<file path="config.mk">
export PLATFORM = asap7
export DESIGN_NAME = muldiv_sequencer
export DESIGN_NICKNAME = d
export VERILOG_FILES = /design/src/rtl/muldiv_sequencer.sv
export SDC_FILE = /design/constraint.sdc
export NUM_CORES = 1
export LEC_CHECK = 0
export ABC_AREA = 0
export BUFFER_PORTS_ARGS = -buffer_cell BUFx2_ASAP7_75t_R
export CORE_ASPECT_RATIO = 1.5
export CORE_MARGIN = 1.2
export CORE_UTILIZATION = 45
export CORNER = BC
export DETAILED_ROUTE_END_ITERATION = 16
export PLACE_DENSITY = 0.66
export SLEW_MARGIN = 0
export SYNTH_ARGS = -nofsm -noshare
export SYNTH_HDL_FRONTEND = slang
export SYNTH_SLANG_ARGS = --single-unit
</file>
<file path="constraint.sdc">
# times in ps, capacitances in fF
create_clock -name clk -period 300 [get_ports clk]
set_input_delay 45 -clock clk [delete_from_list [all_inputs] [get_ports clk]]
set_output_delay 45 -clock clk [all_outputs]
set_load 2 [all_outputs]
</file>
<file path="src/rtl/muldiv_sequencer.sv">
// muldiv_sequencer: executes RV32M multiply/divide by borrowing the shared
// 32-bit ALU for 32 shift-add / shift-subtract iterations, then sign-fixing
// the result and returning the selected word with a one-cycle done pulse.
module muldiv_sequencer (
    input  logic        clk,
    input  logic        rst,
    input  logic        start,
    input  logic [2:0]  funct3,
    input  logic [31:0] opA,
    input  logic [31:0] opB,
    output logic        busy,
    output logic        done,
    output logic [31:0] result,
    output logic        aluOwn,
    output logic [3:0]  aluSel,
    output logic [31:0] aluSrcA,
    output logic [31:0] aluSrcB,
    input  logic [31:0] aluResult
);

    typedef enum logic [1:0] {
        S_IDLE = 2'd0,
        S_ITER = 2'd1,
        S_FIX  = 2'd2,
        S_DONE = 2'd3
    } state_e;

    localparam logic [2:0] F_MUL    = 3'b000;
    localparam logic [2:0] F_MULH   = 3'b001;
    localparam logic [2:0] F_MULHSU = 3'b010;
    localparam logic [2:0] F_MULHU  = 3'b011;
    localparam logic [2:0] F_DIV    = 3'b100;
    localparam logic [2:0] F_DIVU   = 3'b101;
    localparam logic [2:0] F_REM    = 3'b110;
    localparam logic [2:0] F_REMU   = 3'b111;

    localparam logic [3:0] ALU_ADD = 4'b0000;
    localparam logic [3:0] ALU_SUB = 4'b1100;

    // Registered state. For multiplies {hi,lo} is the product accumulator and
    // opnd holds |A|; for divides hi is the remainder, lo the quotient and
    // opnd holds |B|.
    state_e      state_q, state_d;
    logic [4:0]  cnt_q, cnt_d;
    logic [2:0]  op_q, op_d;
    logic        neg_q, neg_d;
    logic [31:0] hi_q, hi_d;
    logic [31:0] lo_q, lo_d;
    logic [31:0] opnd_q, opnd_d;
    logic [31:0] result_q, result_d;

    // Operand decode for an incoming request.
    logic        is_div;
    logic        neg_a;
    logic        neg_b;
    logic [31:0] abs_a;
    logic [31:0] abs_b;
    logic        neg_res;
    logic        div_zero;
    logic        div_ovf;
    logic        shortcut;
    logic [31:0] short_res;
    logic        accept;

    // Iteration datapath.
    logic [31:0] mul_sum;
    logic        mul_carry;
    logic [31:0] rem_sh;
    logic [31:0] quo_sh;
    logic        div_take;

    // Final correction.
    logic [63:0] prod_fix;
    logic [31:0] quo_fix;
    logic [31:0] rem_fix;
    logic [31:0] fix_word;

    // Register update; reset returns every flop to its idle value.
    always_ff @(posedge clk) begin
        // NOTE: non-blocking assignments here so every flop samples pre-edge values.
        if (rst) begin
            state_q  <= S_IDLE;
            cnt_q    <= '0;
            op_q     <= '0;
            neg_q    <= 1'b0;
            hi_q     <= '0;
            lo_q     <= '0;
            opnd_q   <= '0;
            result_q <= '0;
        end else begin
            state_q  <= state_d;
            cnt_q    <= cnt_d;
            op_q     <= op_d;
            neg_q    <= neg_d;
            hi_q     <= hi_d;
            lo_q     <= lo_d;
            opnd_q   <= opnd_d;
            result_q <= result_d;
        end
    end

    // Request decode: magnitudes, result sign and the two divide shortcuts.
    always_comb begin
        is_div   = funct3[2];
        neg_a    = opA[31] && (funct3 == F_MULH || funct3 == F_MULHSU ||
                               funct3 == F_DIV  || funct3 == F_REM);
        neg_b    = opB[31] && (funct3 == F_MULH || funct3 == F_DIV ||
                               funct3 == F_REM);
        abs_a    = neg_a ? (32'd0 - opA) : opA;
        abs_b    = neg_b ? (32'd0 - opB) : opB;
        case (funct3)
            F_MULH, F_DIV:   neg_res = neg_a ^ neg_b;
            F_MULHSU, F_REM: neg_res = neg_a;
            default:         neg_res = 1'b0;
        endcase
        div_zero = is_div && (opB == 32'd0);
        div_ovf  = (funct3 == F_DIV || funct3 == F_REM) &&
                   (opA == 32'h8000_0000) && (opB == 32'hFFFF_FFFF);
        shortcut = div_zero || div_ovf;
        // funct3[1] separates remainder ops from quotient ops among divides.
        if (div_zero) begin
            short_res = funct3[1] ? opA : 32'hFFFF_FFFF;
        end else begin
            short_res = funct3[1] ? 32'd0 : 32'h8000_0000;
        end
        accept   = (state_q == S_IDLE) && start;
    end

    // One iteration step of shift-add multiply and restoring divide.
    always_comb begin
        mul_sum   = lo_q[0] ? aluResult : hi_q;
        mul_carry = lo_q[0] && (aluResult < hi_q);
        rem_sh    = {hi_q[30:0], lo_q[31]};
        quo_sh    = {lo_q[30:0], 1'b0};
        div_take  = hi_q[31] || (rem_sh >= opnd_q);
    end

    // Sign correction and output word selection used in FIX.
    always_comb begin
        prod_fix = neg_q ? (64'd0 - {hi_q, lo_q}) : {hi_q, lo_q};
        quo_fix  = neg_q ? (32'd0 - lo_q) : lo_q;
        rem_fix  = neg_q ? (32'd0 - hi_q) : hi_q;
        case (op_q)
            F_MUL:                     fix_word = prod_fix[31:0];
            F_MULH, F_MULHSU, F_MULHU: fix_word = prod_fix[63:32];
            F_DIV, F_DIVU:             fix_word = quo_fix;
            default:                   fix_word = rem_fix;
        endcase
    end

    // Next-state logic of the control FSM.
    always_comb begin
        state_d = state_q;
        case (state_q)
            S_IDLE: if (start) state_d = shortcut ? S_DONE : S_ITER;
            S_ITER: if (cnt_q == 5'd31) state_d = S_FIX;
            S_FIX:  state_d = S_DONE;
            S_DONE: state_d = S_IDLE;
            default: state_d = S_IDLE;
        endcase
    end

    // Datapath register next values.
    always_comb begin
        // NOTE: every target gets a hold default first so no latch is inferred.
        cnt_d    = cnt_q;
        op_d     = op_q;
        neg_d    = neg_q;
        hi_d     = hi_q;
        lo_d     = lo_q;
        opnd_d   = opnd_q;
        result_d = result_q;
        if (accept) begin
            op_d  = funct3;
            neg_d = neg_res;
            cnt_d = '0;
            hi_d  = '0;
            if (shortcut) begin
                result_d = short_res;
            end else if (is_div) begin
                lo_d   = abs_a;
                opnd_d = abs_b;
            end else begin
                lo_d   = abs_b;
                opnd_d = abs_a;
            end
        end else if (state_q == S_ITER) begin
            cnt_d = cnt_q + 5'd1;
            if (op_q[2]) begin
                hi_d = div_take ? aluResult : rem_sh;
                lo_d = {quo_sh[31:1], div_take};
            end else begin
                hi_d = {mul_carry, mul_sum[31:1]};
                lo_d = {mul_sum[0], lo_q[31:1]};
            end
        end else if (state_q == S_FIX) begin
            result_d = fix_word;
        end
    end

    // Outputs: status flags and the ALU borrow, driven only while iterating.
    always_comb begin
        busy    = (state_q == S_ITER) || (state_q == S_FIX);
        done    = (state_q == S_DONE);
        result  = result_q;
        aluOwn  = (state_q == S_ITER);
        aluSel  = ALU_ADD;
        aluSrcA = '0;
        aluSrcB = '0;
        if (state_q == S_ITER) begin
            aluSel  = op_q[2] ? ALU_SUB : ALU_ADD;
            aluSrcA = op_q[2] ? rem_sh : hi_q;
            aluSrcB = opnd_q;
        end
    end

endmodule

</file>
[Word-level counts from Yosys, hierarchy flattened]
Cells that the tools add are included.
Word-level totals
  register bits: 139
  input bits: 102
  output and inout bits: 103
  logic and storage cells: 100
Cells by class
  $add $sub $neg: 6
  order comparisons: 2
  equality and inequality tests: 20
  multiplexer cells: 32
  bitwise operators: 2
  reduce and logical (&&, ||, !) cells: 30
Operator list (count)
  2-to-1 mux 32 bit: 23
  subtractor 1 x 32 -> 32 bit (first input constant): 4
  one-hot mux 32 bit (3 select lines): 1
  == test 32 bit (second input constant): 2
  2-to-1 mux 64 bit: 1
  subtractor 1 x 64 -> 64 bit (first input constant): 1
  greater-or-equal comparator 32 bit: 1
  logical NOT 32 bit: 1
  < comparator 32 bit: 1
  == test 3 bit (second input constant): 4
  == test 3 x 2 -> 1 bit (second input constant): 3
  logical OR 1 bit: 9
  2-to-1 mux 4 bit: 2
  one-hot mux 2 bit (4 select lines): 1
  OR reduction 2 bit: 4
  logical AND 1 bit: 7
  == test 3 x 1 -> 1 bit (second input constant): 2
  2-to-1 mux 2 bit: 3
  != test 2 bit (second input constant): 3
  AND reduction 2 bit: 3
  adder 5 x 1 -> 5 bit (second input constant): 1
  == test 5 bit (second input constant): 1
  == test 2 bit (second input constant): 2
  != test 2 x 1 -> 1 bit (second input constant): 2
  other kinds (9): 10

[Longest topological paths before layout]
Gate-level depths: netlist (run 1).
  depth in word-level cells: 9
  mapped depth: 11
  mapped depth without buffers: 8

[Worst setup path after synthesis (run 1)]
No wires, ideal clock.
  kind: input-to-reg
  from: input opB[4]
  to: register lo_q[22]
  library setup time: 15.2 ps
  arrival: 266.8 ps
  data required time: 284.8 ps
  slack: 18.0 ps
  cell stages on the path: 10
  path buffers: 2
  cells stage by stage: OR5x1 OR5x2 OR3x1 NAND2x1 AO21x2 NAND2x1 BUFx2 BUFx3 NAND2x1 OA211x2
Between the ends
  word-level cells in the longest chain between the ends: 5
  elaborated cells between the ends (all ways): 12
  classes of those cells: add/sub: 1; eq/ne: 2; mux: 4; reduce/logical: 5
Ends and longest elaborated chain
  from (decl): line 10  | input logic [31:0] opB,
  subtractor 1 x 32 -> 32 bit (tied with other cells): line 110  | abs_b = neg_b ? (32'd0 - opB) : opB;
  2-to-1 mux 32 bit (tied with other cells): line 110
  2-to-1 mux 32 bit / logical OR 1 bit (equally long branches): line 180, 119
  2-to-1 mux 32 bit / != test 2 bit (equally long branches)
  2-to-1 mux 32 bit / AND reduction 2 bit (equally long branches)
  to (signal assigned): line 96  | lo_q <= lo_d;
  to (decl): line 48  | logic [31:0] lo_q, lo_d;
Parallel ways exist; a longest one is shown, timed or not. The select of a mux whose other input is x is not followed.
A chain may end at the register's enable or synchronous reset.

[Worst setup path in the final report (run 1)]
  from: register op_q[2]
  to: output aluSrcA[29]
Between the ends
  word-level cells in the longest chain between the ends: 2
Ends and longest elaborated chain
  from (decl): line 45  | logic [2:0] op_q, op_d;
  from (signal assigned): line 93  | op_q <= op_d;
  2-to-1 mux 32 bit: line 212  | aluSrcA = op_q[2] ? rem_sh : hi_q;
  2-to-1 mux 32 bit: line 210  | if (state_q == S_ITER) begin
  to (decl): line 16  | output logic [31:0] aluSrcA,
No other way between the ends.

==> results of run 1 <==
-- repair_timing --
| item | 4_1_cts | 5_1_grt |
|---|---|---|
| setup buffers | 2 | 2 |
| resized for setup | 5 | 7 |
| endpoints found under the setup margin | 34 | 31 |
| pin swaps | 2 | 6 |
| cloned | 0 | 1 |
-- report_power, final --
part | total (W) | switching, W | leakage (nW) | internal [W]
clock network | 0.00103 | 0.000386 | 7.38 | 0.000645
logic | 0.00178 | 0.000887 | 155 | 0.000888
registers | 0.000900 | 0.0000828 | 22.7 | 0.000817
-- cells by family after synthesis --
group | after synthesis | share of synthesized area
compound gates | 618 | 0.3167
xor+xnor | 166 | 0.1198
fa+ha+maj | 10 | 0.005904
buf+inv | 313 | 0.08725
flops | 139 | 0.1824
other cells | 1 | 0.0001968
simple gates | 693 | 0.2878
-- flip-flops by register name, summed over array words and instances (netlist names) --
signal and cells:
cnt_q 5, hi_q 32, lo_q 32, neg_q 1, op_q 3, opnd_q 32, result 32, state_q 2
-- worst max-delay path, cell delays in order (launching register included) --
cell and delay, ps:
DFFHQNx2 50, INVx4 13, BUFx24 26, OA211x2 48
BUFx2 17
-- layer usage --
layer / vias up / part of all wire / track usage / wire (um)
M1: 7477 / - / - / -
M2: 11280 / 0.32 / 0.2943 / 2418
M3: 1872 / 0.52 / 0.3237 / 3998
M4: 270 / 0.11 / 0.02886 / 847
M5: 4 / 0.050 / 0.04724 / 384
M6: 0 / 0.00052 / 0 / 4
M7: - / 0 / 0 / 0
-- worst min path at each step --
stage,start,endpoint,slack (ps),cells past startpoint
6_report,rst,op_q[1],11,2
3_3_place_gp,result[13],result[13],44,2
3_5_place_dp,result[14],result[14],44,2
5_1_grt,rst,op_q[1],8,2
2_1_floorplan,opnd_q[11],opnd_q[11],41,1
4_1_cts,rst,op_q[1],8,2
-- final cells by class --
| class | count | area (um2) |
|---|---|---|
| multi-input cells | 1487 | 162.3 |
| well taps | 200 | 5.832 |
| clock buffers | 22 | 6.488 |
| fillers | 2649 | 233.9 |
| flip-flops and latches | 139 | 40.58 |
| clock inverters | 10 | 1.910 |
| tie cells | 2 | 0.08748 |
| repair buffers | 375 | 31.48 |
| inverters | 131 | 5.803 |
-- placed cells by master, fill, tap and decap left out, types with 6 or more instances in the layout --
cell      count
AOI21x1      17
OAI21x1      19
MAJx2        10
OR3x1        79
AND5x1       18
AO222x2       6
AO221x1      38
OA222x2      15
OR4x1        21
NOR2x1       52
OR5x1         8
OA211x2     127
AOI211x1     25
BUFx2       203
AO22x1       11
AND4x1      108
INVx1       128
AO21x1      205
BUFx3       151
XOR2x2       41
AND2x2      164
OR2x2        55
AND3x1       70
OA21x2       86
NAND2x1     110
AOI22x1      11
OA22x2        7
DFFHQNx1    136
XNOR2x2     125
BUFx6f       19
BUFx16f      16
AO32x1       36
-- metrics by stage --
step / std cells / TNS, ps / area [um2] / power [W]
after floorplan: 1941 / 0 / 222.3 / 0.002288
after global placement: 2329 / -161.5 / 245.2 / 0.002644
after detailed placement: 2329 / -346.3 / 245.2 / 0.002654
after CTS: 2363 / 0 / 253.9 / 0.003675
after global routing: 2366 / -42.42 / 254.5 / 0.003780
final: 2366 / -2.392 / 254.5 / 0.003707
==> results.yml, run 1 <==
route:
  wl_per_cell_um: 3.234
  finalWirelength_um: 7652
  dr.first_iter.drc_count: 600
  first_pass_iters: 6
  vias_per_cell: 8.834
  via_count: 20900
  post-route-drc-count: 0
  antenna_left: 0
sta:
  drv_slew: 0
  layout_setup_ws_ps: -1.411
  tightest_slew_ps: 149.1
  final.min_clock_period_ps: 301.4
  holdWs_ps: 10.59
  setup_viol_count_final: 2
  slew_headroom: 0.5342
  fmax_mhz: 3318
  finalCritPeriodShare: 1.005
  worst_clock_skew_ps: 7.427
  hold_viol_final: 0
power_and_ir_drop:
  power.leakage_nw: 185.1
  ir_drop_mv: 6.763
  powerDensity_mw_per_mm2: 14570
global_routing:
  grt_overflow_total: 0
  grt_start_max_net_pins: 126
  grt_pass1_vias: 18090
  grt_pass1_wl_um: 10870
  grt.total_usage: 0.1440
final_layout:
  syn_to_final_growth_pct: 14.52
  antenna_cells: 0
  finalNetCount: 2255
  layout-drive-gt1-share: 0.4908
  final_core_util: 0.5211
synthesis:
  syn_area_um2: 222.2
  synthFlopType: "DFFHQNx1"
  yosysWarnings: 1
  async_flop_share: 0
  synth.most_common_cell: "AO21x1"
  synth_common_cells: "AO21x1, BUFx2, AND2x2"
  syn_area_per_cell_um2: 0.1146
  synth_cells: 1940
  yosysTopAreaCellShare: 0.1824
  synth_top_cell_by_area: "DFFHQNx1"
  yosysUniqueCellTypes: 46
  synth_area_leaders: "DFFHQNx1, XNOR2x2, AO21x1"
  ys_seq_area_frac: 0.1824
  synth-seq-cells: 139
critical_path:
  worstSetupEndpoint: "aluSrcA[29]"
  rrSetupSlack_ps: 8
  cp_data_required_time_ps: 255
  worst-path-max-fanout: 125
  start_kind: "register"
  worstReg2RegEnd: "lo_q[31]"
  arrival_ps: 256
  crit_type: "register to output port"
  critPathCaptureType: "output port"
  r2r_cells: 8
  cp-startpoint: "op_q[2]"
  r2r-start: "state_q[0]"
placement:
  dp.final_hpwl_um: 6014
  place_congestion: 0.6426
  portBuffers: 202
  post-place-ws_ps: -11.40
die:
  die_area_um2: 608.5
  die_w_um: 20.55
  start_util: 0.4550
  die_y_um: 29.62
  ios: 205
  rows: 100
  core_area_um2: 488.4
clocking:
  clock_sinks: 139
  cts_tree: "done"
  clockBufferDepth: 2
  numCtsBuffers: 17
  h-tree-depth: 4
  path_clk_slew_ps: 11
  cts_hold_buf: 0
  cts_root_buf: "BUFx8"
  clk_latency_ps: 63
run_status:
  violations: "setup timing"
  status: "finished, violations left"
flow_run:
  drv_cap: 0
worst_hold_path:
  hold_path_class: "primary input to register"
No activity file was read; power rests on OpenSTA's default activity.
==> run 2: changes to the inputs <==
Settings changed: CORE_MARGIN 1.2 to 1.
==> results.yml, run 2 (synthesis results as in run 1) <==
run_status:
  status: "finished, violations left"
  violations: "setup timing"
sta:
  finalCritPeriodShare: 1.060
  tightest_slew_ps: 181.2
  slew_headroom: 0.4339
  layout_setup_ws_ps: -17.98
  fmax_mhz: 3145
  hold_viol_final: 0
  worst_clock_skew_ps: 6.681
  rsz0062_at_grt: "false"
  final.min_clock_period_ps: 318.0
  drv_slew: 0
  setup_viol_count_final: 10
flow_run:
  drv_cap: 0
worst_hold_path:
  worstHoldPathCells: 2
  hp-start: "rst"
  holdPathEnd: "lo_q[19]"
  hold_path_class: "primary input to register"
die:
  die_w_um: 20.15
  core_area_um2: 488.4
  ios: 205
  start_util: 0.4550
  die_y_um: 29.22
  die_area_um2: 588.6
  rows: 100
placement:
  place_congestion: 0.6489
  dp.final_hpwl_um: 5964
  portBuffers: 202
  dp_cells: 2337
  post-place-ws_ps: -12.25
clocking:
  path_clk_slew_ps: 13
  numCtsBuffers: 17
  cts_tree: "done"
  clock_sinks: 139
  cts_root_buf: "BUFx8"
  h-tree-depth: 4
  clockBufferDepth: 2
  cts_hold_buf: 0
  clk_latency_ps: 63
final_layout:
  instances_no_fill: 2374
  layout-drive-gt1-share: 0.4931
  layout_common_cells: "AO21x1, BUFx2, AND2x2"
  syn_to_final_growth_pct: 15.05
  fillerInstances: 2663
  antenna_cells: 0
  layout_commonest_cell: "AO21x1"
  finalNetCount: 2263
power_and_ir_drop:
  powerDensity_mw_per_mm2: 14490
  power.leakage_nw: 186.1
  p_int_w: 0.002329
  p_sw_frac: 0.3714
  ir_drop_mv: 5.557
  clkPwrFrac: 0.278
  seq_power_share: 0.243
  p_comb_frac: 0.479
  p_switching_w: 0.001376
critical_path:
  worst-path-max-fanout: 125
  arrival_ps: 273
  crit_type: "register to output port"
  worstReg2RegEnd: "hi_q[26]"
  rrSetupSlack_ps: 10
  start_kind: "register"
  r2r_cells: 9
  cp-startpoint: "op_q[2]"
  critPathCaptureType: "output port"
  cp_data_required_time_ps: 255
  r2r-start: "hi_q[9]"
global_routing:
  grt.total_usage: 0.1478
  grt_start_max_net_pins: 126
  grt_pass1_vias: 18080
  grt_pass1_wl_um: 10730
  grt_overflow_total: 0
route:
  via_count: 20950
  vias_per_cell: 8.826
  dr.first_iter.drc_count: 602
  finalWirelength_um: 7563
  post-route-drc-count: 0
  antenna_left: 0
  first_pass_iters: 6
  wl_per_cell_um: 3.186
==> run 2: cell types whose count changed in the layout (fill, tap and decap cells not counted), sizes merged <==
cell | previous run | this run
BUF | 397 | 403
CKINVDC | 4 | 7
INV | 137 | 136
==> run 2: per-layer routing <==
| layer | wire [um] | up-vias | part of all wire | global-route usage |
|---|---|---|---|---|
| M4 | 781 | 261 | 0.10 | 0.02792 |
| M2 | 2418 | 11410 | 0.32 | 0.3037 |
| M6 | 0 | 0 | 0 | 0 |
| M3 | 3968 | 1790 | 0.52 | 0.3288 |
| M5 | 395 | 2 | 0.052 | 0.05347 |
| M7 | 0 | - | 0 | 0 |
| M1 | - | 7493 | - | - |
==> run 2: what timing repair did <==
item                                   4_1_cts  5_1_grt
endpoints found under the hold margin        0        0
setup endpoints to repair                   33       43
pin swaps                                    2        6
setup buffers                                2        2
gates cloned                                 0        1
resized for setup                            6        6
==> run 2: worst max-delay path, stage by stage (launching register included) <==
cell and delay (ps):
DFFHQNx2 50, INVx3 14, BUFx16f 25, OA211x2 52, BUFx2 17
==> run 2: cell type report <==
type | count | area (um2) | area share
clock buffers | 20 | 6.094 | 0.02384
tie cells | 2 | 0.08748 | 0.0003421
flip-flops and latches | 139 | 40.58 | 0.1587
clock inverters | 12 | 2.843 | 0.01112
repair buffers | 383 | 32.12 | 0.1256
multi-input cells | 1487 | 162.3 | 0.6349
inverters | 131 | 5.803 | 0.02269
well taps | 200 | 5.832 | 0.02281
==> run 2: how the worst max path moves through the flow <==
| stage | to | slack [ps] |
|---|---|---|
| floorplan | lo_q[22] | 18 |
| global placement | lo_q[31] | -9 |
| detailed placement | lo_q[31] | -12 |
| CTS | aluSrcA[9] | 0.5 |
| global route | aluSrcA[26] | 1 |
| finish | aluSrcA[28] | -18 |
==> run 2: per-stage QoR <==
step           total power, W    util  setup TNS [ps]  cell area [um2]  hold WS (ps)
2_1_floorplan        0.002288       -               0            222.3         40.77
3_3_place_gp         0.002649  0.5034          -205.9            245.9         43.76
3_5_place_dp         0.002657  0.5034          -361.7            245.9         43.53
4_1_cts              0.003677  0.5225               0            255.2         5.200
5_1_grt              0.003774  0.5235               0            255.7         12.85
6_report             0.003706  0.5235          -150.9            255.7         15.51
==> run 2: power groups by stage <==
stage | Sequential (W) | Clock [W] | Combinational [W]
floorplan | 0.000890 | 0 | 0.00140
global placement | 0.000917 | 0 | 0.00173
detailed placement | 0.000917 | 0 | 0.00174
CTS | 0.000896 | 0.00103 | 0.00175
global route | 0.000901 | 0.00106 | 0.00182
finish | 0.000899 | 0.00103 | 0.00178
==> run 3: changes to the inputs <==
Settings changed: CORE_MARGIN 1 to unset, CORE_UTILIZATION 45 to 50, PLACE_DENSITY 0.66 to 0.72.
==> results.yml, run 3 (synthesis results as in run 1) <==
run_status:
  status: "complete, no violations"
route:
  first_pass_iters: 5
  dr.first_iter.drc_count: 553
  dr_wl_m3_um: 3870
  finalWirelength_um: 7328
  m2Wirelength_um: 2247
  wl_per_cell_um: 3.121
  antenna_left: 0
  wl_m4_um: 795
  via_count: 20800
  vias_per_cell: 8.859
  post-route-drc-count: 0
sta:
  tightest_slew_ps: 150.0
  drv_slew: 0
  slew_headroom: 0.5313
  fin_tns_setup_ps: 0
  setup_viol_count_final: 0
  rsz0062_at_grt: "false"
  fmax_mhz: 3377
  hold_viol_final: 0
  worst_clock_skew_ps: 13.14
  finalCritPeriodShare: 0.9871
  final.min_clock_period_ps: 296.1
  holdWs_ps: 8.955
clocking:
  clk_latency_ps: 68
  cts_root_buf: "BUFx8"
  cts_tree: "done"
  clock_sinks: 139
  path_clk_slew_ps: 11
  h-tree-depth: 4
  numCtsBuffers: 17
  clockBufferDepth: 2
critical_path:
  timing.critical_path.slowest_stage_cell: "DFFHQNx2"
  worst-path-max-fanout: 126
  start_kind: "register"
  r2r-start: "hi_q[17]"
  arrival_ps: 251
  rrSetupSlack_ps: 11
  max_stage_delay_ps: 51
  worstReg2RegEnd: "hi_q[4]"
  critPathCaptureType: "output port"
  path_buf_inv: 3
  crit_chain: "INVx3, BUFx16f, OA211x2, BUFx2"
  cp_data_required_time_ps: 255
  crit_type: "register to output port"
  r2r_cells: 9
  crit_family: "flip-flops"
global_routing:
  grt_start_max_net_pins: 127
  grt_pass1_wl_um: 10470
  grt_pass1_vias: 18160
  grt_overflow_total: 0
  grt.total_usage: 0.1593
worst_hold_path:
  holdPathEnd: "hi_q[31]"
  hp-start: "aluResult[31]"
  hold_path_class: "primary input to register"
  worstHoldPathCells: 4
die:
  die_y_um: 27.82
  ios: 205
  core_area_um2: 440.5
  die_w_um: 19.21
  rows: 95
  start_util: 0.5046
  die_area_um2: 534.6
flow_run:
  drv_cap: 0
power_and_ir_drop:
  p_switching_w: 0.001351
  powerDensity_mw_per_mm2: 14390
  ir_drop_mv: 6.528
  seq_power_share: 0.248
  total_power_w: 0.003635
  p_comb_frac: 0.484
  p_int_w: 0.002284
  clkPwrFrac: 0.268
  p_sw_frac: 0.3718
  power.leakage_nw: 183.1
final_layout:
  final_core_util: 0.5735
  syn_to_final_growth_pct: 13.66
  finalNetCount: 2248
  layout_common_cells: "AO21x1, BUFx2, AND2x2"
  layout_commonest_cell: "AO21x1"
  antenna_cells: 0
  layout-drive-gt1-share: 0.4893
placement:
  place_congestion: 0.6651
  dp.final_hpwl_um: 5761
  portBuffers: 202
run 3: cell count changes in the layout (fill, tap and decap cells not counted), sizes merged:
| cell | delta |
|---|---|
| CKINVDC | -3 |
| INV | +2 |
| BUF | -15 |
run 3: tightest hold or removal path: cells and delay by family:
kind	cells	cell delay [ps]
buffers and inverters	2	22
AO/OA/AOI/OAI	2	19
run 3: worst max-delay path by stage:
stage                  from     endpoint  slack, ps  cells past startpoint
global route        op_q[2]  aluSrcA[27]          3                      5
CTS                 op_q[2]    aluSel[3]          4                      4
floorplan            opB[4]     lo_q[22]         18                     10
finish              op_q[2]  aluSrcA[29]          4                      4
detailed placement   opB[4]    opnd_q[5]         -3                      9
global placement     opB[4]    opnd_q[5]        0.4                      9
run 3: layer usage:
| layer | vias to the layer above | GRT usage | share of wire |
|---|---|---|---|
| M5 | 6 | 0.05661 | 0.056 |
| M2 | 11240 | 0.3217 | 0.31 |
| M1 | 7462 | - | - |
| M7 | - | 0.0007337 | 0.00041 |
| M4 | 295 | 0.02797 | 0.11 |
| M6 | 2 | 0 | 0.00014 |
| M3 | 1797 | 0.3601 | 0.53 |
run 3: repair_timing:
item	4_1_cts	5_1_grt
setup buffers	2	2
cloned	0	1
setup endpoints to repair	34	33
pin swaps	2	5
resized for setup	4	8
hold buffers	0	1
endpoints found under the hold margin	0	1
run 3: final cells by class:
type                    instances  area [um2]
clock buffers                  20       5.774
clock inverters                11       2.056
fillers                      2526       187.9
inverters                     131       5.788
multi-input cells            1487       162.5
flip-flops and latches        139       40.58
well taps                     190       5.540
tie cells                       2     0.08748
repair buffers                368       30.33
run 3: metrics by stage:
stage	std cells	setup slack, ps	cell area (um2)
2_1_floorplan	1941	18.00	222.3
3_3_place_gp	2311	0.3669	243.8
3_5_place_dp	2311	-3.288	243.8
4_1_cts	2344	4.064	251.9
5_1_grt	2348	3.145	252.6
6_report	2348	3.878	252.6
run 3: power by group through the flow:
stage / Combinational, W / Sequential, W / Clock [W]
final: 0.00176 / 0.000902 / 0.000975
after global routing: 0.00180 / 0.000904 / 0.000998
after CTS: 0.00173 / 0.000899 / 0.000969
after detailed placement: 0.00172 / 0.000919 / 0
after global placement: 0.00171 / 0.000919 / 0
after floorplan: 0.00140 / 0.000890 / 0
